### config.mk
export PLATFORM = ihp-sg13g2
export DESIGN_NAME = timebase_ctrl
export DESIGN_NICKNAME = d
export VERILOG_FILES = /design/src/rtl/osc_pkg.sv /design/src/rtl/glyph_digit.sv /design/src/rtl/timebase_ctrl.sv
export SDC_FILE = /design/constraint.sdc
export NUM_CORES = 1
export LEC_CHECK = 0
export BUFFER_PORTS_ARGS = -buffer_cell sg13g2_buf_2
export CORE_MARGIN = 30
export CORE_UTILIZATION = 40
export DETAILED_ROUTE_END_ITERATION = 10
export HOLD_SLACK_MARGIN = 0.08
export PLACE_DENSITY_LB_ADDON = 0.25
export SYNTH_ARGS = -nofsm -noshare
export SYNTH_HDL_FRONTEND = slang
export SYNTH_SLANG_ARGS = --single-unit
export TNS_END_PERCENT = 1
### constraint.sdc
create_clock -name CLK -period 1.36 [get_ports CLK]
set_input_delay 0.204 -clock CLK [delete_from_list [all_inputs] [get_ports CLK]]
set_output_delay 0.204 -clock CLK [all_outputs]
set_load 0.01 [all_outputs]
### src/rtl/osc_pkg.sv
// osc_pkg: shared constants, segment encoding and digit tables for the
// oscilloscope timebase controller and its on-screen label.
package osc_pkg;

  localparam int unsigned TB_W    = 3;
  localparam int unsigned COORD_W = 12;
  localparam int unsigned DIGIT_W = 4;
  localparam int unsigned SEG_N   = 7;

  // Label placement in screen coordinates
  localparam logic [COORD_W-1:0] LBL_ROW_TOP = 12'd940;
  localparam logic [COORD_W-1:0] LBL_ROW_MID = 12'd945;
  localparam logic [COORD_W-1:0] LBL_ROW_BOT = 12'd950;
  localparam logic [COORD_W-1:0] LBL_ROW_S   = 12'd944;
  localparam logic [COORD_W-1:0] LBL_X_D0    = 12'd243;
  localparam logic [COORD_W-1:0] LBL_X_D1    = 12'd253;
  localparam logic [COORD_W-1:0] LBL_X_DOT   = 12'd250;
  localparam logic [COORD_W-1:0] LBL_X_S     = 12'd261;

  typedef enum logic [2:0] {
    SEG_A = 3'd0,
    SEG_B = 3'd1,
    SEG_C = 3'd2,
    SEG_D = 3'd3,
    SEG_E = 3'd4,
    SEG_F = 3'd5,
    SEG_G = 3'd6
  } seg_e;

  typedef struct packed {
    logic [DIGIT_W-1:0] hi;
    logic [DIGIT_W-1:0] lo;
  } digit_pair_t;

  // Digit to segment mask, bit position = seg_e value (gfedcba).
  // The one is drawn on the left strokes so it hugs the cell origin.
  function automatic logic [SEG_N-1:0] digit_segs(input logic [DIGIT_W-1:0] d);
    unique case (d)
      4'd0:    digit_segs = 7'b0111111;
      4'd1:    digit_segs = 7'b0110000;
      4'd2:    digit_segs = 7'b1011011;
      4'd3:    digit_segs = 7'b1001111;
      4'd4:    digit_segs = 7'b1100110;
      4'd5:    digit_segs = 7'b1101101;
      4'd6:    digit_segs = 7'b1111101;
      4'd7:    digit_segs = 7'b0000111;
      4'd8:    digit_segs = 7'b1111111;
      4'd9:    digit_segs = 7'b1101111;
      default: digit_segs = 7'b0000000;
    endcase
  endfunction

  // Timebase index to the two label digits ("hi.lo s")
  function automatic digit_pair_t index_digits(input logic [TB_W-1:0] idx);
    unique case (idx)
      3'd0:    index_digits = '{hi: 4'd0, lo: 4'd1};
      3'd1:    index_digits = '{hi: 4'd0, lo: 4'd2};
      3'd2:    index_digits = '{hi: 4'd0, lo: 4'd4};
      3'd3:    index_digits = '{hi: 4'd0, lo: 4'd8};
      3'd4:    index_digits = '{hi: 4'd1, lo: 4'd6};
      3'd5:    index_digits = '{hi: 4'd3, lo: 4'd2};
      default: index_digits = '{hi: 4'd0, lo: 4'd0};
    endcase
  endfunction

endpackage

### src/rtl/glyph_digit.sv
// glyph_digit: combinational seven-segment glyph on a 5x11 cell.
// Ports: horz/vert = pixel coordinate, x0 = cell left column,
//        digit = 0..9, pixel = 1 when the coordinate lies on a lit stroke.
module glyph_digit
  import osc_pkg::*;
(
  input  logic [COORD_W-1:0] horz,
  input  logic [COORD_W-1:0] vert,
  input  logic [COORD_W-1:0] x0,
  input  logic [DIGIT_W-1:0] digit,
  output logic               pixel
);

  logic [SEG_N-1:0]   segs;
  logic [COORD_W-1:0] x_right;
  logic               col_l;
  logic               col_r;
  logic               span;
  logic               upper;
  logic               lower;

  always_comb begin
    segs    = digit_segs(digit);
    x_right = x0 + COORD_W'(4);
    col_l   = (horz == x0);
    col_r   = (horz == x_right);
    span    = (horz >= x0) && (horz <= x_right);
    upper   = (vert >= LBL_ROW_TOP) && (vert <= LBL_ROW_MID);
    lower   = (vert >= LBL_ROW_MID) && (vert <= LBL_ROW_BOT);
    pixel   = (segs[SEG_A] && span  && (vert == LBL_ROW_TOP)) ||
              (segs[SEG_G] && span  && (vert == LBL_ROW_MID)) ||
              (segs[SEG_D] && span  && (vert == LBL_ROW_BOT)) ||
              (segs[SEG_F] && col_l && upper) ||
              (segs[SEG_E] && col_l && lower) ||
              (segs[SEG_B] && col_r && upper) ||
              (segs[SEG_C] && col_r && lower);
  end

endmodule

### src/rtl/timebase_ctrl.sv
// timebase_ctrl: steps the scope timebase on button presses, committing
// changes only at the frame boundary; drives the sample strobe and label.
// Ports: CLK, RESET (sync, active-high), BTN_UP/BTN_DOWN debounced levels,
//        VGA_horzCoord/VGA_vertCoord pixel position, TB_INDEX committed
//        index, SAMPLE_EN sample strobe, TB_CHANGED post-commit pulse,
//        LABEL_PIXEL registered label pixel.
module timebase_ctrl
  import osc_pkg::*;
#(
  parameter int unsigned BASE_DIV      = 1000,
  parameter int unsigned N_SETTINGS    = 6,
  parameter int unsigned RESET_INDEX   = 2,
  parameter int unsigned V_COMMIT_LINE = 1024
) (
  input  logic               CLK,
  input  logic               RESET,
  input  logic               BTN_UP,
  input  logic               BTN_DOWN,
  input  logic [COORD_W-1:0] VGA_horzCoord,
  input  logic [COORD_W-1:0] VGA_vertCoord,
  output logic [TB_W-1:0]    TB_INDEX,
  output logic               SAMPLE_EN,
  output logic               TB_CHANGED,
  output logic               LABEL_PIXEL
);

  localparam int unsigned CNT_W = 32;

  localparam logic [1:0] ST_IDLE      = 2'd0;
  localparam logic [1:0] ST_PEND_UP   = 2'd1;
  localparam logic [1:0] ST_PEND_DOWN = 2'd2;

  logic [1:0]       state_q, state_d;
  logic             btn_up_q, btn_dn_q;
  logic [CNT_W-1:0] cnt_q, cnt_d;
  logic [TB_W-1:0]  idx_d;
  logic             changed_d;
  logic             sample_d;
  logic             up_edge_c, dn_edge_c, commit_c;
  logic [CNT_W-1:0] term_c;

  digit_pair_t        digits;
  logic               d0_pix, d1_pix;
  logic               dot_c, s_c, label_d;
  logic [3:0]         s_row;
  logic [COORD_W-1:0] s_dx;

  // Request FSM state register
  always_ff @(posedge CLK) begin
    if (RESET) state_q <= ST_IDLE;
    else       state_q <= state_d;
  end

  // Next state, index step and sample divider
  always_comb begin
    up_edge_c = BTN_UP && !btn_up_q;
    dn_edge_c = BTN_DOWN && !btn_dn_q;
    commit_c  = (VGA_vertCoord == COORD_W'(V_COMMIT_LINE)) && (VGA_horzCoord == '0);
    term_c    = (CNT_W'(BASE_DIV) << TB_INDEX) - CNT_W'(1);

    state_d   = state_q;
    idx_d     = TB_INDEX;
    changed_d = 1'b0;
    cnt_d     = cnt_q + CNT_W'(1);
    sample_d  = 1'b0;

    if (commit_c) begin
      state_d = ST_IDLE;
      if (state_q == ST_PEND_UP && TB_INDEX != TB_W'(N_SETTINGS - 1)) begin
        idx_d     = TB_INDEX + TB_W'(1);
        changed_d = 1'b1;
      end else if (state_q == ST_PEND_DOWN && TB_INDEX != '0) begin
        idx_d     = TB_INDEX - TB_W'(1);
        changed_d = 1'b1;
      end
    end

    // A fresh edge (even in the commit cycle) becomes the pending request;
    // simultaneous edges cancel out.
    if (up_edge_c && !dn_edge_c)      state_d = ST_PEND_UP;
    else if (dn_edge_c && !up_edge_c) state_d = ST_PEND_DOWN;

    if (changed_d) begin
      cnt_d = '0;
    end else if (cnt_q == term_c) begin
      cnt_d    = '0;
      sample_d = 1'b1;
    end
  end

  // Datapath and output registers
  always_ff @(posedge CLK) begin
    if (RESET) begin
      btn_up_q    <= 1'b0;
      btn_dn_q    <= 1'b0;
      cnt_q       <= '0;
      TB_INDEX    <= TB_W'(RESET_INDEX);
      SAMPLE_EN   <= 1'b0;
      TB_CHANGED  <= 1'b0;
      LABEL_PIXEL <= 1'b0;
    end else begin
      btn_up_q    <= BTN_UP;
      btn_dn_q    <= BTN_DOWN;
      cnt_q       <= cnt_d;
      TB_INDEX    <= idx_d;
      SAMPLE_EN   <= sample_d;
      TB_CHANGED  <= changed_d;
      LABEL_PIXEL <= label_d;
    end
  end

  glyph_digit u_digit0 (
    .horz  (VGA_horzCoord),
    .vert  (VGA_vertCoord),
    .x0    (LBL_X_D0),
    .digit (digits.hi),
    .pixel (d0_pix)
  );

  glyph_digit u_digit1 (
    .horz  (VGA_horzCoord),
    .vert  (VGA_vertCoord),
    .x0    (LBL_X_D1),
    .digit (digits.lo),
    .pixel (d1_pix)
  );

  // Decimal point, "s" glyph (4-wide row masks, bit = column offset) and label merge
  always_comb begin
    digits = index_digits(TB_INDEX);
    dot_c  = (VGA_horzCoord == LBL_X_DOT) && (VGA_vertCoord == LBL_ROW_BOT);
    s_dx   = VGA_horzCoord - LBL_X_S;
    unique case (VGA_vertCoord)
      LBL_ROW_S:            s_row = 4'b0110;
      LBL_ROW_S + 12'd1:    s_row = 4'b1001;
      LBL_ROW_S + 12'd2:    s_row = 4'b0001;
      LBL_ROW_S + 12'd3:    s_row = 4'b0110;
      LBL_ROW_S + 12'd4:    s_row = 4'b1000;
      LBL_ROW_S + 12'd5:    s_row = 4'b1001;
      LBL_ROW_S + 12'd6:    s_row = 4'b0110;
      default:              s_row = 4'b0000;
    endcase
    s_c     = (VGA_horzCoord >= LBL_X_S) && (s_dx < COORD_W'(4)) && s_row[s_dx[1:0]];
    label_d = d0_pix || d1_pix || dot_c || s_c;
  end

endmodule
### ihp-sg13g2_excerpts/config.mk
# Some lines of ihp-sg13g2/config.mk
# The design's config.mk overrides what is set with ?=.
export DONT_USE_CELLS += \
sg13g2_lgcp_1 \
sg13g2_sighold \
sg13g2_slgcp_1 \
sg13g2_dfrbp_2
export IO_PLACER_V ?= Metal2
export IO_PLACER_H ?= Metal3
export CORE_MARGIN ?= 17.5
export PLACE_DENSITY ?= 0.65
export MIN_ROUTING_LAYER    ?= Metal2
export MAX_ROUTING_LAYER    ?= Metal5
### ihp-sg13g2_excerpts/tech.lef
# Some lines of ihp-sg13g2/lef/sg13g2_tech.lef
LAYER Metal1
  TYPE ROUTING ;
  DIRECTION HORIZONTAL ;
  PITCH 0.42 ;
  WIDTH 0.16 ;
END Metal1
LAYER Metal2
  TYPE ROUTING ;
  DIRECTION VERTICAL ;
  PITCH 0.48 ;
  WIDTH 0.20 ;
END Metal2
LAYER Metal3
  TYPE ROUTING ;
  DIRECTION HORIZONTAL ;
  PITCH 0.42 ;
  WIDTH 0.20 ;
END Metal3
LAYER Metal4
  TYPE ROUTING ;
  DIRECTION VERTICAL ;
  PITCH 0.48 ;
  WIDTH 0.20 ;
END Metal4
LAYER Metal5
  TYPE ROUTING ;
  DIRECTION HORIZONTAL ;
  PITCH 0.42 ;
  WIDTH 0.20 ;
END Metal5
# Some lines of ihp-sg13g2/lef/sg13g2_stdcell.lef
SITE CoreSite
  CLASS CORE ;
  SIZE 0.48 BY 3.78 ;
END CoreSite
### ihp-sg13g2_excerpts/setRC.tcl
# Some lines of ihp-sg13g2/setRC.tcl
# Resistance in kohm and capacitance in pF, per um of wire. Final timing uses extracted values instead.
set_layer_rc -layer Metal2 -resistance 2.53519E-03 -capacitance 1.69121E-04
set_layer_rc -layer Metal3 -resistance 1.54329E-03 -capacitance 1.82832E-04
set_layer_rc -layer Metal4 -resistance 6.31424E-04 -capacitance 1.66454E-04
set_layer_rc -layer Metal5 -resistance 6.84051E-04 -capacitance 8.57431E-05
set_wire_rc -signal -resistance 2.07259E-03 -capacitance 1.73072E-04
set_wire_rc -clock -resistance 2.48603E-03 -capacitance 1.44812E-04
### ihp-sg13g2_excerpts/cells.lib
/* An excerpt, not the whole library; the values are those that the flow read. Cells: for some kinds
   of gate, the type with the most instances after synthesis of run 1. It also covers part of the
   worst setup path after layout of run 1. Some of that path's arcs have their delay table, with
   only the index points near the path's slews and loads. Everything else is left out. */
/* ihp-sg13g2/lib/sg13g2_stdcell_typ_1p20V_25C.lib */
library (sg13g2_stdcell_typ_1p20V_25C) {
  delay_model : table_lookup;
  capacitive_load_unit (1,pf);
  leakage_power_unit : "1pW";
  time_unit : "1ns";
  voltage_unit : "1V";
  nom_temperature : 25;
  nom_voltage : 1.2;
  operating_conditions (sg13g2_stdcell_typ_1p20V_25C) {
    process : 1;
    temperature : 25;
    voltage : 1.2;
  }
  lu_table_template (TIMING_DELAY_7x7ds1) {
    variable_1 : input_net_transition;
    variable_2 : total_output_net_capacitance;
  }
  cell (sg13g2_dfrbpq_1) {
    area : 48.9888;
    cell_leakage_power : 510.516;
    pin (Q) {
      direction : "output";
      function : "IQ";
    }
    pin (CLK) {
      direction : "input";
      capacitance : 0.00276968;
      rise_capacitance : 0.00296935;
      fall_capacitance : 0.00253673;
    }
    pin (D) {
      direction : "input";
      capacitance : 0.00141962;
      rise_capacitance : 0.00140953;
      fall_capacitance : 0.00142972;
    }
    pin (RESET_B) {
      direction : "input";
      capacitance : 0.00508666;
      rise_capacitance : 0.00509659;
      fall_capacitance : 0.00507838;
    }
    ff (IQ,IQN) {
      clear : "RESET_B'";
      clocked_on : "CLK";
      next_state : "D";
    }
  }
  cell (sg13g2_dfrbpq_2) {
    area : 50.8032;
    pin (Q) {
      direction : "output";
      function : "IQ";
      timing () {
        related_pin : "CLK";
        timing_sense : non_unate;
        timing_type : rising_edge;
        cell_rise (TIMING_DELAY_7x7ds1) {
          index_1 ("0.0186, 0.0966, 0.174");
          index_2 ("0.001, 0.0468");
          values ( \
            "0.167479, 0.239245", \
            "0.205028, 0.276785", \
            "0.230715, 0.302456" \
          );
        }
      }
    }
    pin (CLK) {
      direction : "input";
      capacitance : 0.00277906;
      rise_capacitance : 0.00297907;
      fall_capacitance : 0.00254571;
    }
    pin (D) {
      direction : "input";
      capacitance : 0.00142328;
      rise_capacitance : 0.00141333;
      fall_capacitance : 0.00143324;
    }
    pin (RESET_B) {
      direction : "input";
      capacitance : 0.00513072;
      rise_capacitance : 0.00514108;
      fall_capacitance : 0.00512209;
    }
    ff (IQ,IQN) {
      clear : "RESET_B'";
      clocked_on : "CLK";
      next_state : "D";
    }
  }
  cell (sg13g2_nand2_1) {
    area : 7.2576;
    cell_leakage_power : 81.2456;
    pin (Y) {
      direction : "output";
      function : "!(A*B)";
    }
    pin (A) {
      direction : "input";
      capacitance : 0.00288593;
      rise_capacitance : 0.00292764;
      fall_capacitance : 0.00284422;
    }
    pin (B) {
      direction : "input";
      capacitance : 0.00297812;
      rise_capacitance : 0.00309603;
      fall_capacitance : 0.0028602;
    }
  }
  cell (sg13g2_nor2_1) {
    area : 7.2576;
    cell_leakage_power : 82.9235;
    pin (Y) {
      direction : "output";
      function : "!(A+B)";
    }
    pin (A) {
      direction : "input";
      capacitance : 0.00304068;
      rise_capacitance : 0.00301218;
      fall_capacitance : 0.00306918;
    }
    pin (B) {
      direction : "input";
      capacitance : 0.00291906;
      rise_capacitance : 0.00299277;
      fall_capacitance : 0.00284534;
    }
  }
  cell (sg13g2_nor4_2) {
    area : 21.7728;
    pin (Y) {
      direction : "output";
      function : "!(A+B+C+D)";
      timing () {
        related_pin : "A";
        timing_sense : negative_unate;
        timing_type : combinational;
        cell_rise (TIMING_DELAY_7x7ds1) {
          index_1 ("0.0966, 0.174");
          index_2 ("0.001, 0.0468");
          values ( \
            "0.13666, 0.41212", \
            "0.153314, 0.431654" \
          );
        }
      }
    }
    pin (A) {
      direction : "input";
      capacitance : 0.00575888;
      rise_capacitance : 0.00569235;
      fall_capacitance : 0.0058254;
    }
    pin (B) {
      direction : "input";
      capacitance : 0.00571716;
      rise_capacitance : 0.00569981;
      fall_capacitance : 0.0057345;
    }
    pin (C) {
      direction : "input";
      capacitance : 0.00567206;
      rise_capacitance : 0.00570015;
      fall_capacitance : 0.00564397;
    }
    pin (D) {
      direction : "input";
      capacitance : 0.00553397;
      rise_capacitance : 0.00571868;
      fall_capacitance : 0.00534926;
    }
  }
  cell (sg13g2_o21ai_1) {
    area : 9.072;
    cell_leakage_power : 126.64;
    pin (Y) {
      direction : "output";
      function : "!((A1+A2)*B1)";
      timing () {
        related_pin : "A1";
        timing_sense : negative_unate;
        timing_type : combinational;
        cell_rise (TIMING_DELAY_7x7ds1) {
          index_1 ("0.0186, 0.0966");
          index_2 ("0.001, 0.0234");
          values ( \
            "0.0668415, 0.223627", \
            "0.0953483, 0.256032" \
          );
        }
      }
    }
    pin (A1) {
      direction : "input";
      capacitance : 0.00337155;
      rise_capacitance : 0.00346418;
      fall_capacitance : 0.00327892;
    }
    pin (A2) {
      direction : "input";
      capacitance : 0.0033406;
      rise_capacitance : 0.00352754;
      fall_capacitance : 0.00315366;
    }
    pin (B1) {
      direction : "input";
      capacitance : 0.00320963;
      rise_capacitance : 0.00329962;
      fall_capacitance : 0.00311964;
    }
  }
  cell (sg13g2_xnor2_1) {
    area : 14.5152;
    pin (Y) {
      direction : "output";
      function : "!(A^B)";
      timing () {
        related_pin : "B";
        timing_sense : non_unate;
        timing_type : combinational;
        cell_rise (TIMING_DELAY_7x7ds1) {
          index_1 ("0.0186, 0.0966");
          index_2 ("0.001, 0.0234, 0.039");
          values ( \
            "0.04714, 0.18021, 0.270233", \
            "0.0754391, 0.216223, 0.306536" \
          );
        }
      }
    }
    pin (A) {
      direction : "input";
      capacitance : 0.00562179;
      rise_capacitance : 0.00565498;
      fall_capacitance : 0.0055886;
    }
    pin (B) {
      direction : "input";
      capacitance : 0.00508831;
      rise_capacitance : 0.00510961;
      fall_capacitance : 0.00506701;
    }
  }
  cell (sg13g2_xor2_1) {
    area : 14.5152;
    cell_leakage_power : 184.817;
    pin (X) {
      direction : "output";
      function : "(A^B)";
    }
    pin (A) {
      direction : "input";
      capacitance : 0.00574527;
      rise_capacitance : 0.00581365;
      fall_capacitance : 0.00567688;
    }
    pin (B) {
      direction : "input";
      capacitance : 0.00513561;
      rise_capacitance : 0.00521677;
      fall_capacitance : 0.00505445;
    }
  }
}
# --- Word level (Yosys, flattened, before mapping) ---
# Memory sizes are Yosys's and may differ from the RTL's.
# Index checks and enable logic that the tools add are counted.
classes:
  n_reduce_logical: 73
  addsub: 5
  n_shift: 1
  muxes: 13
  n_lt_le_gt_ge: 11
  eq_ne: 23
op_table:
  columns: ["op", "n"]
  rows:
  - ["12-bit by 10-bit == test with 1-bit output, second input constant", 8]
  - ["12-bit by 8-bit == test with 1-bit output, second input constant", 4]
  - ["1-bit logical AND", 42]
  - ["6-bit one-hot mux with 6 select lines", 1]
  - ["32-bit by 1-bit adder with 32-bit output, second input constant", 1]
  - ["32-bit == test", 1]
  - ["10-bit by 3-bit left shift with 32-bit output, first input constant", 1]
  - ["32-bit by 1-bit subtractor with 32-bit output, second input constant", 1]
  - ["12-bit by 10-bit >= comparator with 1-bit output, second input constant", 2]
  - ["12-bit by 8-bit >= comparator with 1-bit output, second input constant", 2]
  - ["12-bit by 10-bit less-or-equal comparator with 1-bit output, second input constant", 2]
  - ["4-bit one-hot mux with 4 select lines", 1]
  - ["1-bit logical OR", 15]
  - ["12-bit by 11-bit == test with 1-bit output, second input constant", 1]
  - ["12-bit by 9-bit == test with 1-bit output, second input constant", 1]
  - ["12-bit by 9-bit >= comparator with 1-bit output, second input constant", 1]
  - ["12-bit by 8-bit less-or-equal comparator with 1-bit output, second input constant", 1]
  - ["12-bit by 9-bit less-or-equal comparator with 1-bit output, second input constant", 1]
  - ["12-bit zero test", 1]
  - ["12-bit by 3-bit less-than comparator with 1-bit output, second input constant", 1]
  - ["12-bit by 9-bit subtractor with 12-bit output, second input constant", 1]
  - ["3-bit by 2-bit == test with 1-bit output, second input constant", 2]
  - ["3-bit == test, second input constant", 2]
  - ["1-bit two-way mux", 6]
  - ["17 further kinds", 27]
word_totals:
  register_bits: 42
  rom_bits: 224
  out_inout_bits: 6
  mem_count: 2
mem_list:
  columns: ["name", "words", "word_bits", "rd", "rd_ports_with_merged_regs", "wr", "line_no", "text"]
  rows:
  - ["(name not given)", 16, 7, 1, 0, 0, "osc_pkg.sv:38", "unique case (d)"]
  - ["(name not given)", 16, 7, 1, 0, 0, "osc_pkg.sv:38", null]

# --- Logic depth before layout (Yosys ltp) ---
# Gate-level depths: netlist of run 1.
# An unclocked memory read counts as a cell.
depth:
  depth_word: 14
  mapped_depth: 10
  depth_no_buf: 7

# --- Cells and area by module ---
# A second synthesis of run 1 with hierarchy kept.
hier_totals:
  cells_unflattened: 768
  area_unflattened_um2: 9339.8
by_module_without_submodules:
  columns: ["module", "n_inst", "cells_each", "area_per_inst_um2"]
  rows:
  - ["timebase_ctrl", 1, 334, 5203.6]
  - ["glyph_digit", 2, 217, 2068.1]

# --- Least setup slack after synthesis of run 1 ---
# Ideal clock, no wire load.
synth_timing:
  path_kind: "register to register"
  start: "register cnt_q[0]"
  end: "register cnt_q[19]"
  path_stages_with_launch: 10
  required_time_ps: 1240
  path_slack_ps: 7
  synth_period_minus_slack_ps: 1353
  arrival_time_ps: 1233
  n_path_buf: 2
  path_cell_list: "dfrbpq_1 -> nand3_1 -> nor4_2 -> and3_1 -> and2_1 -> buf_8 -> buf_16 -> nand3_1 -> xor2_1 -> nor2_2"
synth_via:
  elab_chain_cells: 2
  elab_cells_between_ends: 3
  classes_between: "1 x add/sub; 1 x eq/ne; 1 x reduce/logical"
synth_rtl:
  columns: ["element", "line_no", "text"]
  rows:
  - ["start: declaration", "timebase_ctrl.sv:35", "logic [CNT_W-1:0] cnt_q, cnt_d;"]
  - ["start signal: assignment", "timebase_ctrl.sv:104", "cnt_q <= cnt_d;"]
  - ["parallel branches: the longest is 2 deep, another holds 32-bit by 1-bit adder with 32-bit output", null, null]
# Parallel ways; which one is timed is not known.
# A chain may end at the register's enable or synchronous reset.

# --- Final worst setup path of run 1 ---
layout_timing:
  start: "register TB_INDEX[2]"
  end: "register cnt_q[4]"
layout_via:
  elab_chain_cells: 6
  elab_cells_between_ends: 11
  classes_between: "1 x add/sub; 2 x eq/ne; 1 x shift; 3 x mux; 4 x reduce/logical"
layout_rtl:
  columns: ["element", "line_no", "text"]
  rows:
  - ["start: declaration", "timebase_ctrl.sv:21", "output logic [TB_W-1:0] TB_INDEX,"]
  - ["start signal: assignment", "timebase_ctrl.sv:97", "TB_INDEX <= TB_W'(RESET_INDEX);"]
  - ["start signal: assignment", "timebase_ctrl.sv:105", "TB_INDEX <= idx_d;"]
  - ["parallel branches: the longest is 5 deep, another holds 32-bit by 1-bit subtractor with 32-bit output", null, null]
  - ["3-bit OR reduction (no line) *", null, null]
# Mark *: on every way between the ends.

# --- Use of the excerpt's cells after synthesis of run 1 ---
synth_cells_by_type:
  columns: ["cell", "n", "total_area_um2"]
  rows:
  - ["dfrbpq_1", 42, 2057.5]
  - ["nor2_1", 32, 232.2]
  - ["nand2_1", 27, 196.0]
  - ["xor2_1", 26, 377.4]
  - ["o21ai_1", 20, 181.4]
  - ["xnor2_1", 13, 188.7]
  - ["nor4_2", 2, 43.5]
  - ["types not in the excerpt (27)", 201, 2159.0]
  - ["total", 363, 5435.8]

# --- Slew, load and delay along the final worst setup path of run 1 ---
# Loads are pin plus wire capacitance. Wire resistance can move a delay away from a plain table lookup.
layout_launch:
  path_kind: "register to register"
  launch_clock_arrival_ns: 0.2295
layout_arcs:
  columns: ["cell", "pins", "edge_in_out", "input_wire_delay_ns", "input_slew_ns", "fanout", "output_load_pF", "arc_delay_ns"]
  rows:
  - ["dfrbpq_2", "CLK -> Q", "rise -> rise", 0.0000, 0.0455, 5, 0.0363, 0.2351]
  - ["buf_8", "A -> X", "rise -> rise", 0.0011, 0.0842, 8, 0.0352, 0.1011]
  - ["xnor2_1", "B -> Y", "rise -> rise", 0.0006, 0.0327, 2, 0.0098, 0.1053]
  - ["a22oi_1", "A1 -> Y", "rise -> fall", 0.0001, 0.1080, 1, 0.0063, 0.1048]
  - ["o21ai_1", "A1 -> Y", "fall -> rise", 0.0001, 0.0797, 2, 0.0101, 0.1539]
  - ["nand4_1", "C -> Y", "rise -> fall", 0.0001, 0.1346, 1, 0.0077, 0.1697]
  - ["nor4_2", "A -> Y", "fall -> rise", 0.0001, 0.1352, 3, 0.0136, 0.2208]
  - ["buf_4", "A -> X", "rise -> rise", 0.0001, 0.1813, 7, 0.0398, 0.1772]
  - ["nor3_1", "B -> Y", "rise -> fall", 0.0007, 0.0598, 1, 0.0035, 0.0490]
layout_capture:
  arrival_time_ns: 1.5492
  required_time_ns: 1.4749
  path_slack_ns: -0.0743

==> summary.md, run 1 <==
| Metric | Value |
|---|---|
| Std cell rows | `30` |
| YS warnings | `1` |
| Switching share of power | `approximately 16%` |
| ANT nets after route | `0` |
| Internal power | `2.01 mW` |
| Vias | `~3,000` |
| Reg power frac | `69.9%` |
| Synthesized cell area | `between 5000 and 6000 sq um` |
| Root buffer cell | `buf_4` |
| Critical path class | `reg2reg` |
| F_max | `697 MHz` |
| Average cell area after synthesis | `15.0 sq um` |
| ANT cells | `0` |
| Initial antenna violation count | `0` |
| Fillcell total | `slightly above 800` |
| Final-report setup violation count | `14` |
| Vias in the first global route | `2,943` |
| Crit path time final | `roughly 1.4 ns` |
| Clock latency on the worst-skew pair | `0.24 ns` |
| Avg WL per Cell | `21.0 um` |
| First-pass GRT wire length | `17.6 mm` |
| Comb power frac | `6.8%` |
| Inst Count DP | `507` |
| Clk pwr share | `23.3%` |
| Worst-Margin Slew | `0.197 ns` |
| CP max stage delay | `0.24 ns` |
| Status | `finished, violations left` |
| Initial core utilization | `around two fifths` |
| Final nets | `556` |
| Final WS setup | `-0.0743 ns` |
| 1st-pass router iterations | `4` |
| Lkg Pwr | `slightly above 400 nW` |
| # DRC | `0` |
| Largest net degree at the start of global routing | `9` |
| Pins over their fanout limit | `0` |
| Max Slew Vio Count | `0` |
| Routed wl Metal4 | `344 um` |
| Ratio of cells with drive above 1 in the final layout | `between 10 and 15%` |
| Sw Pwr | `0.397 mW` |
| CP cell instances | `buf_8 > xnor2_1 > a22oi_1 > o21ai_1 > nand4_1 > nor4_2 > buf_4 > nor3_1` |
| Longest Clk Path Bufs | `2` |
| #FFs+latches synth | `42` |
| Tapcells | `0` |
| Total core area | `13,200 sq um` |
| GPL Wtd Cong | `around 0.55` |
| Crit start category | `flop` |
| Unrepaired setup endpoints after global routing | `true` |
| Max IR drop VDD | `roughly 0.0045 V` |
| Min Hold Slack | `0.125 ns` |
| CP Data Arrival Time | `around 1.6 ns` |
| Gr ovfl total | `0` |
| Final setup skew | `0.0114 ns` |
| Die height | `between 150 and 200 um` |
| DPL Wire Length | `8.87 mm` |
| CP max stage cell | `dfrbpq_2` |
| Max_cap viols | `0` |
| Htree depth | `3` |
| Pwr dens | `approximately 350 nW/um^2` |
| Tcrit/Tclk final | `105%` |
| TritonCTS clock tree | `done` |
| Req. time, crit path | `1.47 ns` |
| Power, Total | `roughly 2.4 mW` |
| Hold/Removal Path Class | `in2reg` |
| CP Capture Type | `flop` |
| Gr usage total | `4.84%` |
| Metal2 Routed Length | `5.86 mm` |
| Clk slew on worst S/H paths | `roughly 0.05 ns` |
| Final wirelength | `around 11 mm` |
| DR iter-0 viols | `112` |
| Crit path max-delay family | `simple AND/OR/NAND/NOR gates` |
| Buffers & Inverters on Critical Path | `2` |
| Synthesized netlist cell count | `around 360` |
| Relative slew slack | `~90%` |
| Routed wl Metal3 | `4.93 mm` |
| Distinct cells, synth | `34` |
| Number of port buffers | `33` |
| Final hold violations | `0` |
| Total CTS buffers | `9` |
| Avg Vias per Cell | `5.52` |
| Clock Sinks | `42` |
| Die area | `31,200 sq um` |
| Crit-path max FO | `8` |
| Violated checks | `setup timing` |
| Synthesis-to-finish area growth | `25.7%` |
| Sequential share of the synthesized area | `37.9%` |
| Die W | `177 um` |
| Finished Layout Cells | `532` |
| I/O Pins | `34` |
==> per-stage QoR <==
stage                     setup WS, ns  TNS [ns]  utilization, %  cell area, sq um
after floorplan                0.00702         0               -              5730
after global placement          -0.141     -2.68            49.5              6520
after detailed placement        -0.142     -2.94            49.5              6520
after CTS                     -0.00991   -0.0455            50.9              6710
after global routing            -0.177     -2.51            51.9              6830
final                          -0.0743    -0.849            51.9              6830
==> what timing repair did <==
| item | 4_1_cts | 5_1_grt |
|---|---|---|
| pin swaps | 7 | 10 |
| endpoints found under the setup margin | 19 | 24 |
| gates cloned | 0 | 0 |
| hold endpoints to repair | 0 | 1 |
| hold buffers | 0 | 1 |
| setup buffers | 2 | 7 |
| resized for setup | 4 | 15 |
==> synth_stat cells, drive strengths merged <==
cell type   n  area, sq um
inv         7         38.1
or3         3         38.1
tiehi       1         7.26
mux2        3         54.4
a22oi       4         43.4
xor2       26          377
and4        5         72.6
nand3      22          200
nand2b     10         90.7
buf        19          310
nand4      16          174
nor3       25          227
dfrbpq     42         2060
a21o        4         50.8
o21ai      20          181
nor4       17          207
a21oi      15          136
nand3b      3         38.1
and2       13          118
or4         3         43.5
nand2      27          196
a221oi      3         43.5
xnor2      13          189
nor2       37          287
nor2b      15          140
and3        7         88.9
or2         3         27.2
==> path summary, 6_finish.rpt <==
path | from | to | slack (ns) | cells after the start
setup reg to reg | TB_INDEX[2] | cnt_q[4] | -0.07 | 8
hold / removal | BTN_DOWN | btn_dn_q | 0.13 | 2
setup / recovery | TB_INDEX[2] | cnt_q[4] | -0.07 | 8
hold reg to reg | cnt_q[0] | cnt_q[0] | 0.27 | 1
==> registers in the layout (all words and copies together) (netlist names) <==
name,flops
cnt_q,32
btn_up_q,1
btn_dn_q,1
LABEL_PIXEL,1
TB_CHANGED,1
SAMPLE_EN,1
TB_INDEX,3
state_q,2
==> routing by layer <==
layer	vias to the layer above	GRT usage (%)	share of wire [%]
Metal1	1605	-	-
Metal2	1261	12.2	52
Metal3	66	7.60	44
Metal4	2	0	3.1
Metal5	-	0	0.43
==> layout by cell type (no fill, tap or decap), types with 2 or more instances in the layout <==
cell and instances:
nor4_2 2, or4_1 3, buf_4 12, a221oi_1 3
and2_1 12, inv_1 13, nor4_1 15, nand3b_1 3
a21o_1 4, nand4_1 16, a22oi_1 4, dfrbpq_2 7
nor2b_1 14, nor3_2 3, and3_1 6, nor2_2 5
nand2b_1 10, tiehi 42, dfrbpq_1 35, xnor2_1 13
nand3_1 22, buf_1 81, nor3_1 22, and4_1 5
a21oi_1 15, or2_1 3, buf_2 39, o21ai_1 20
nand2_1 27, nor2_1 32, mux2_1 3, buf_8 7
or3_1 3, xor2_1 26
==> cell type report <==
type / count / area [sq um] / share of cell area [%]
clock buffer: 9 / 131 / 1.91
clock inverter: 6 / 32.7 / 0.478
sequential: 42 / 2070 / 30.3
tie: 42 / 305 / 4.46
inverter: 7 / 38.1 / 0.557
multi-input combinational: 294 / 3050 / 44.6
timing repair buffer: 132 / 1210 / 17.7
==> worst reg2reg max path, delay by kind of cell (launching register included) <==
family          cells  stage delay (ns)
compound gates      2             0.25
xor+xnor            1             0.11
buf+inv             2             0.28
simple gates        3             0.44
flops               1             0.24
==> logic make-up after synthesis <==
kind of cell	after synthesis	synth area share [%]
compound gates	46	8.38
buf+inv	26	6.41
simple gates	206	35.8
mux	3	1.00
xor+xnor	39	10.4
flops	42	37.9
other cells	1	0.134
==> power groups by stage <==
stage          sequential, mW  clock (mW)  combinational [mW]
2_1_floorplan            1.70           0              0.0830
5_1_grt                  1.68       0.628               0.183
3_3_place_gp             1.70           0               0.156
3_5_place_dp             1.71           0               0.160
4_1_cts                  1.68       0.582               0.161
6_report                 1.68       0.562               0.165
No activity file was read; power rests on OpenSTA's default activity.
==> run 2, diff against run 1 <==
Settings changed: ABC_AREA set to 1.
==> run 2 against run 1 <==
  * Synthesized cell count increased by 6.1%
  * Utilization up 3.0 points
  * Wire length decreased by 12%
  * Sequential share of layout area increased by 0.96 points
  * Via count fell by 1.2%
  * Global-route usage fell by 0.10 points
  * Non-clock buffer count rose by 21
  * Highest routed layer is now Metal4
  * Critical path type unchanged
  * The flow still finishes with violations (setup timing)
==> summary.md, run 2 <==
| Metric | Value |
|---|---|
| DPL Wire Length | `8.42 mm (-5.1%)` |
| Register area | `2060 sq um (-0.26%)` |
| Die W | `170 um (-3.5%)` |
| Final-report setup violation count | `31 (+17)` |
| Synthesis-to-finish area growth | `35.5%` |
| Relative slew slack | `91.5% (-0.67 points)` |
| GPL Wtd Cong | `0.505 (-8.0%)` |
| Max IR drop VDD | `0.00385 V (-14%)` |
| Initial core utilization | `40.5% (-0.79 points)` |
| Die area | `29,000 sq um (-6.8%)` |
| Final setup skew | `0.00660 ns (-0.00478 ns)` |
| Final nets | `613 (+10%)` |
| CP cell instances | `nand2_2 > nor3_2 > nand4_1 > nor3_2 > nand4_1 > nor3_2 > nand4_1 > nor3_2 > nand3_1 > buf_1 > nor3_2 > and2_1 > nor2_1 > nor2_1` |
| Largest registers | `cnt_q (32), TB_INDEX (3), state_q (2)` |
| Clock latency on the worst-skew pair | `0.24 ns (about the same)` |
| Tcrit/Tclk final | `136% (+30 points)` |
| Final hold violations | `0 (unchanged)` |
| Worst-Margin Slew | `0.214 ns (+0.0168 ns)` |
| Sequential share of the synthesized area | `42.2% (+4.3 points)` |
| F_max | `542 MHz (-22%)` |
| Unrepaired setup endpoints after global routing | `true` |
| Synth cell count leaders | `78 x nor2_1, 71 x inv_1, 42 x dfrbpq_1, 42 x nor3_1, 34 x nand2_1` |
| DR iter-0 viols | `150 (+34%)` |
| Commonest non-fill, non-tap cell in the layout | `buf_1` |
| Die height | `170 um (-3.5%)` |
| Fin area | `6610 sq um (-3.3%)` |
| Root buffer cell | `buf_4` |
| ANT nets after route | `0 (unchanged)` |
| Hold path cells | `2 (unchanged)` |
| Gr ovfl total | `0 (unchanged)` |
| Avg Vias per Cell | `4.92 (-11%)` |
| Req. time, crit path | `1.47 ns (about the same)` |
| Number of port buffers | `33 (unchanged)` |
| Vias | `2,899 (-1.2%)` |
| TritonCTS clock tree | `done` |
| Worst r2r path cells | `14 (+6)` |
| Crit path time final | `1.84 ns (+0.410 ns)` |
| Final WS setup | `-0.485 ns (-0.410 ns)` |
| Violated checks | `setup timing` |
| Min Hold Slack | `0.128 ns (+0.00287 ns)` |
| Comb power frac | `6.7% (about the same)` |
| Fillcell total | `738 (-9.7%)` |
| Synthesized cell area | `4880 sq um (-10%)` |
| Dpl ws | `-0.501 ns (-0.359 ns)` |
| Most common cell in the netlist | `nor2_1` |
| Largest reg by FF count | `cnt_q` |
| Largest net degree at the start of global routing | `9 (unchanged)` |
| CP max stage cell | `dfrbpq_2` |
| Max Slew Vio Count | `0 (unchanged)` |
| Internal power | `2.00 mW (-0.42%)` |
| Yosys top cell by area | `dfrbpq_1` |
| Switching share of power | `16.0% (-0.48 points)` |
| Clk pwr share | `22.9% (-0.4 points)` |
| Footprint of the multi-input gates | `2420 sq um (-20%)` |
| Gr usage total | `4.73% (-0.10 points)` |
| Most frequent cells in the layout | `109 x buf_1, 75 x inv_1, 74 x nor2_1` |
| Std cell rows | `29 (-3.3%)` |
| Power, Total | `2.39 mW (-0.98%)` |
| #FFs+latches synth | `42 (unchanged)` |
| Distinct cells, synth | `27 (-21%)` |
| Status | `finished, violations left` |
| I/O Pins | `34 (unchanged)` |
| Hold/Removal Path Class | `in2reg` |
| Crit start category | `flop` |
| 1st-pass router iterations | `4 (unchanged)` |
| Final wirelength | `9.87 mm (-12%)` |
| Initial antenna violation count | `0 (unchanged)` |
| Htree depth | `3 (unchanged)` |
| CP Data Arrival Time | `1.96 ns (+0.41 ns)` |
| Tapcells | `0 (unchanged)` |
| Pwr dens | `361 nW/um^2 (+2.4%)` |
| Total core area | `12,000 sq um (-8.5%)` |
| Sw Pwr | `0.381 mW (-3.9%)` |
| Total CTS buffers | `9 (unchanged)` |
| Pins over their fanout limit | `0 (unchanged)` |
| Postcts setup bufs | `0 (-2)` |
| Synth Flop Type | `dfrbpq_1` |
| Clk slew on worst S/H paths | `0.04 ns (about the same)` |
| Cell mode on critical path | `nor3_2` |
| Dpl cell area | `6400 sq um (-1.8%)` |
| Longest Clk Path Bufs | `2 (unchanged)` |
| Synthesized netlist cell count | `385 (+6.1%)` |
| Lkg Pwr | `358 nW (-14%)` |
| CP Capture Type | `flop` |
| First-pass GRT wire length | `15.9 mm (-9.6%)` |
| Worst R2R Setup Slack | `-0.48 ns (-0.41 ns)` |
| Average cell area after synthesis | `12.7 sq um (-15%)` |
| Ratio of cells with drive above 1 in the final layout | `12.9% (-1.9 points)` |
| Critical path class | `reg2reg` |
| Top cells by area in the synthesized netlist | `dfrbpq_1 42%, nor2_1 12%, inv_1 7.9%, nor3_1 7.8%, nand2_1 5.1%` |
| # DRC | `0 (unchanged)` |
| Largest register FFs | `32 (unchanged)` |
| Max_cap viols | `0 (unchanged)` |
| Yosys top cell area share | `42.2% (+4.3 points)` |
| ANT cells | `0 (unchanged)` |
| Clock Sinks | `42 (unchanged)` |
| YS warnings | `1 (unchanged)` |
| CP max stage delay | `0.20 ns (-0.04 ns)` |
| Crit-path max FO | `4 (-4)` |
| Reg power frac | `70.4% (+0.5 points)` |
| Avg WL per Cell | `16.8 um (-20%)` |
| Vias in the first global route | `2,777 (-5.6%)` |
[run 2: cell count changes in the layout (fill, tap and decap cells not counted), moves of 6 or more]
cell	before	now
buf_1	81	109
and2_1	12	1
xnor2_1	13	6
a21oi_1	15	21
nand2_1	27	33
nor2_1	32	74
nor3_1	22	40
o21ai_1	20	12
xor2_1	26	1
nor2b_1	14	4
inv_1	13	75
[run 2: critical path, delay by kind of cell, from the launching register on]
kind          cells  cell delay [ns]
simple gates     13             1.41
flops             1             0.20
buf+inv           1             0.11
[run 2: through the flow]
stage,instances,TNS [ns],util (%)
2_1_floorplan,426,-8.64,-
3_3_place_gp,574,-6.12,53.1
3_5_place_dp,574,-7.40,53.1
4_1_cts,589,-6.83,54.6
5_1_grt,589,-10.70,54.8
6_report,589,-5.30,54.8
[run 2: final timing paths]
kind             start   endpoint
min           BTN_DOWN   btn_dn_q
min reg2reg  cnt_q[18]  cnt_q[18]
max reg2reg   cnt_q[1]  cnt_q[29]
max           cnt_q[1]  cnt_q[29]
[run 2: what timing repair did]
item                                   4_1_cts  5_1_grt
hold buffers                                 0        0
setup endpoints to repair                   32       38
endpoints found under the hold margin        0        0
pin swaps                                    2        1
gates resized for setup                      6        7
[run 2: cell families (layout without fill, tap and decap cells)]
family / count (synthesis) / count (layout) / share of synthesized area (%)
and+or+nand+nor: 222 / 222 / 39.8
DFF: 42 / 42 / 42.2
xor gates and xnor gates: 7 / 7 / 2.08
buffers and inverters: 76 / 239 / 8.67
AOI/OAI and AO/OA: 37 / 37 / 7.14
other: 1 / 42 / 0.149
[run 2: cell type report]
type                            instances  share of cell area [%]
Multi-Input combinational cell        266                    36.7
Tie cell                               42                    4.61
Timing Repair Buffer                  153                    19.1
Clock buffer                            9                    1.98
Sequential cell                        42                    31.2
Clock inverter                          6                   0.494
Inverter                               71                    5.90
[run 2: power by group through the flow]
stage / sequential [mW] / combinational (mW) / clock (mW)
2_1_floorplan: 1.70 / 0.0694 / 0
3_3_place_gp: 1.70 / 0.153 / 0
3_5_place_dp: 1.70 / 0.158 / 0
4_1_cts: 1.68 / 0.158 / 0.560
5_1_grt: 1.68 / 0.182 / 0.609
6_report: 1.68 / 0.160 / 0.546
[run 2: per-layer routing]
layer,vias to the layer above,track usage (%),wire length [um]
Metal5,-,0,0
Metal4,0,0,255
Metal3,57,6.54,3890
Metal2,1185,13.2,5720
Metal1,1657,-,-
==> run 3, diff against run 2 <==
Settings changed: BUFFER_PORTS_ARGS -buffer_cell sg13g2_buf_2 to -buffer_cell sg13g2_buf_1, CORE_UTILIZATION 40 to 53.
==> run 3 against run 2 <==
  * The flow still finishes with violations (setup timing)
  * Flip-flop and latch count is the same
  * Combinational power decreased by 3%
  * Non-clock buffer count fell by 1
  * Clock power down 1%
  * Clock-buffer cell count unchanged
  * Final cell count fell by 0.17%
  * First-iteration DRC count rose by 23%
  * Critical path depth fell by 1
  * Register-to-register slack worse by 0.04 ns
  * Total power decreased by 0.50%
  * Highest routed layer unchanged
==> summary.md, run 3 (same netlist as run 2, synthesis figures left out) <==
| Metric | Value |
|---|---|
| Final-report setup violation count | `32 (+3.2%)` |
| Tcrit/Tclk final | `139% (+3.3 points)` |
| Post-layout util | `72.5% (+18 points)` |
| Crit start category | `flop` |
| Total CTS buffers | `9 (unchanged)` |
| Min Hold Slack | `0.135 ns (+0.00721 ns)` |
| Violated checks | `setup timing` |
| Std cell rows | `25 (-14%)` |
| Max_cap viols | `0 (unchanged)` |
| CP max stage cell | `dfrbpq_2` |
| Setup TNS | `-7.08 ns (-1.78 ns)` |
| # DRC | `0 (unchanged)` |
| Htree depth | `3 (unchanged)` |
| # hold bufs at CTS | `0 (unchanged)` |
| GPL Wtd Cong | `0.462 (-8.6%)` |
| Clock latency on the worst-skew pair | `0.23 ns (about the same)` |
| Max IR drop VDD | `0.00854 V (+120%)` |
| Longest Clk Path Bufs | `2 (unchanged)` |
| Inst Count DP | `573 (-0.17%)` |
| Ratio of cells with drive above 1 in the final layout | `7.99% (-4.9 points)` |
| CP Capture Type | `flop` |
| Max Slew Vio Count | `0 (unchanged)` |
| Req. time, crit path | `1.47 ns (about the same)` |
| Avg Vias per Cell | `5.16 (+4.8%)` |
| Crit path time final | `1.89 ns (+0.0445 ns)` |
| Fin area | `6550 sq um (-0.93%)` |
| Avg WL per Cell | `17.0 um (+1.6%)` |
| Vias | `3,034 (+4.7%)` |
| Largest net degree at the start of global routing | `9 (unchanged)` |
| Finished Layout Cells | `588 (-0.17%)` |
| Pwr dens | `363 nW/um^2 (+0.44%)` |
| Metal2 Routed Length | `5.79 mm (+1.2%)` |
| Buffers & Inverters on Critical Path | `0 (-1)` |
| Dpl ws | `-0.528 ns (-0.0267 ns)` |
| Most frequent cells in the layout | `143 x buf_1, 74 x inv_1, 74 x nor2_1` |
| Hold/Removal Path Class | `in2reg` |
| Lkg Pwr | `180 nW (-50%)` |
| Dpl cell area | `6300 sq um (-1.6%)` |
| Die area | `24,300 sq um (-16%)` |
| Gr usage total | `5.83% (+1.1 points)` |
| Routed wl Metal3 | `3.71 mm (-4.7%)` |
| Final hold violations | `0 (unchanged)` |
| Root buffer cell | `buf_4` |
| Die height | `156 um (-8.5%)` |
| Stages on the worst setup path | `13 (-1)` |
| 1st-pass router iterations | `4 (unchanged)` |
| Fillcell total | `462 (-37%)` |
| Relative slew slack | `90.4% (-1.1 points)` |
| Gr ovfl total | `0 (unchanged)` |
| Final setup skew | `0.00588 ns (-0.000723 ns)` |
| Largest registers | `cnt_q (32), TB_INDEX (3), state_q (2)` |
| Critical path class | `reg2reg` |
| Largest register FFs | `32 (unchanged)` |
| Number of port buffers | `33 (unchanged)` |
| I/O Pins | `34 (unchanged)` |
| Total core area | `9030 sq um (-25%)` |
| ANT nets after route | `0 (unchanged)` |
| Unrepaired setup endpoints after global routing | `true` |
| Clk slew on worst S/H paths | `0.04 ns (about the same)` |
| DPL Wire Length | `8.27 mm (-1.8%)` |
| F_max | `529 MHz (-2.4%)` |
| Hold path cells | `2 (unchanged)` |
| Power, Total | `2.37 mW (-0.50%)` |
| Routed wl Metal4 | `509 um (+100%)` |
| Cell mode on critical path | `nor3_2` |
| Crit path max-delay family | `simple AND/OR/NAND/NOR gates` |
| Commonest non-fill, non-tap cell in the layout | `buf_1` |
| Final wirelength | `10.0 mm (+1.4%)` |
| CP Data Arrival Time | `2.00 ns (+0.04 ns)` |
| Largest reg by FF count | `cnt_q` |
| ANT cells | `0 (unchanged)` |
| CP max stage delay | `0.20 ns (about the same)` |
| TritonCTS clock tree | `done` |
| Synthesis-to-finish area growth | `34.2%` |
| Worst-Margin Slew | `0.241 ns (+0.0270 ns)` |
| Tapcells | `0 (unchanged)` |
| Clock Sinks | `42 (unchanged)` |
| Crit-path max FO | `5 (+1)` |
| Postcts setup bufs | `0 (unchanged)` |
| First-pass GRT wire length | `16.8 mm (+5.2%)` |
| CP cell instances | `nand2_2 > nor3_2 > nand4_1 > nor3_2 > nand4_1 > nor3_2 > nand4_1 > nor3_2 > nand3_1 > nor3_2 > nand2_1 > nand2b_1 > nor2b_2` |
| Pins over their fanout limit | `0 (unchanged)` |
| Initial antenna violation count | `0 (unchanged)` |
| Status | `finished, violations left` |
| Die W | `156 um (-8.5%)` |
| Worst r2r path cells | `13 (-1)` |
| Vias in the first global route | `2,970 (+6.9%)` |
| DR iter-0 viols | `185 (+23%)` |
| Initial core utilization | `54.0% (+14 points)` |
| Final WS setup | `-0.529 ns (-0.0445 ns)` |
| Final nets | `612 (-0.16%)` |
run 3: cell types whose count changed in the layout (fill, tap and decap cells not counted), sizes merged:
cell	delta
buf	-1
run 3: power by group:
part	internal, mW	total [mW]	switching [mW]
clock	0.256	0.538	0.282
sequential	1.68	1.68	0.00437
combinational	0.0625	0.155	0.0926
total	2.00	2.37	0.379
run 3: path summary, 6_finish.rpt:
path / slack (ns) / from / to
worst max register to register: -0.53 / cnt_q[1] / cnt_q[31]
worst min register to register: 0.32 / cnt_q[18] / cnt_q[18]
worst min-delay path: 0.14 / BTN_DOWN / btn_dn_q
worst max-delay path: -0.53 / cnt_q[1] / cnt_q[31]
run 3: cell type report:
class | instances | area, sq um | share of cell area (%)
multi-input cells | 266 | 2460 | 37.5
flip-flops and latches | 42 | 2070 | 31.6
repair buffers | 152 | 1160 | 17.8
inverters | 71 | 392 | 5.99
tie cells | 42 | 305 | 4.66
clock buffers | 9 | 131 | 2.00
clock inverters | 6 | 32.7 | 0.499
run 3: worst register-to-register path, delay by kind of cell, from the launching register on:
kind             cells  stage delay [ns]
DFF                  1             0.20
and+or+nand+nor     13             1.58
run 3: timing repair:
item                       CTS  global route
pin swaps                    0             1
gates cloned                 0             0
gates resized for setup      5            15
setup endpoints to repair   34            38
run 3: layer usage:
layer	up-vias	global-route usage (%)	share of wire, %
Metal2	1290	15.9	58
Metal5	-	0	0
Metal1	1659	-	-
Metal3	85	8.22	37
Metal4	0	0.113	5.1
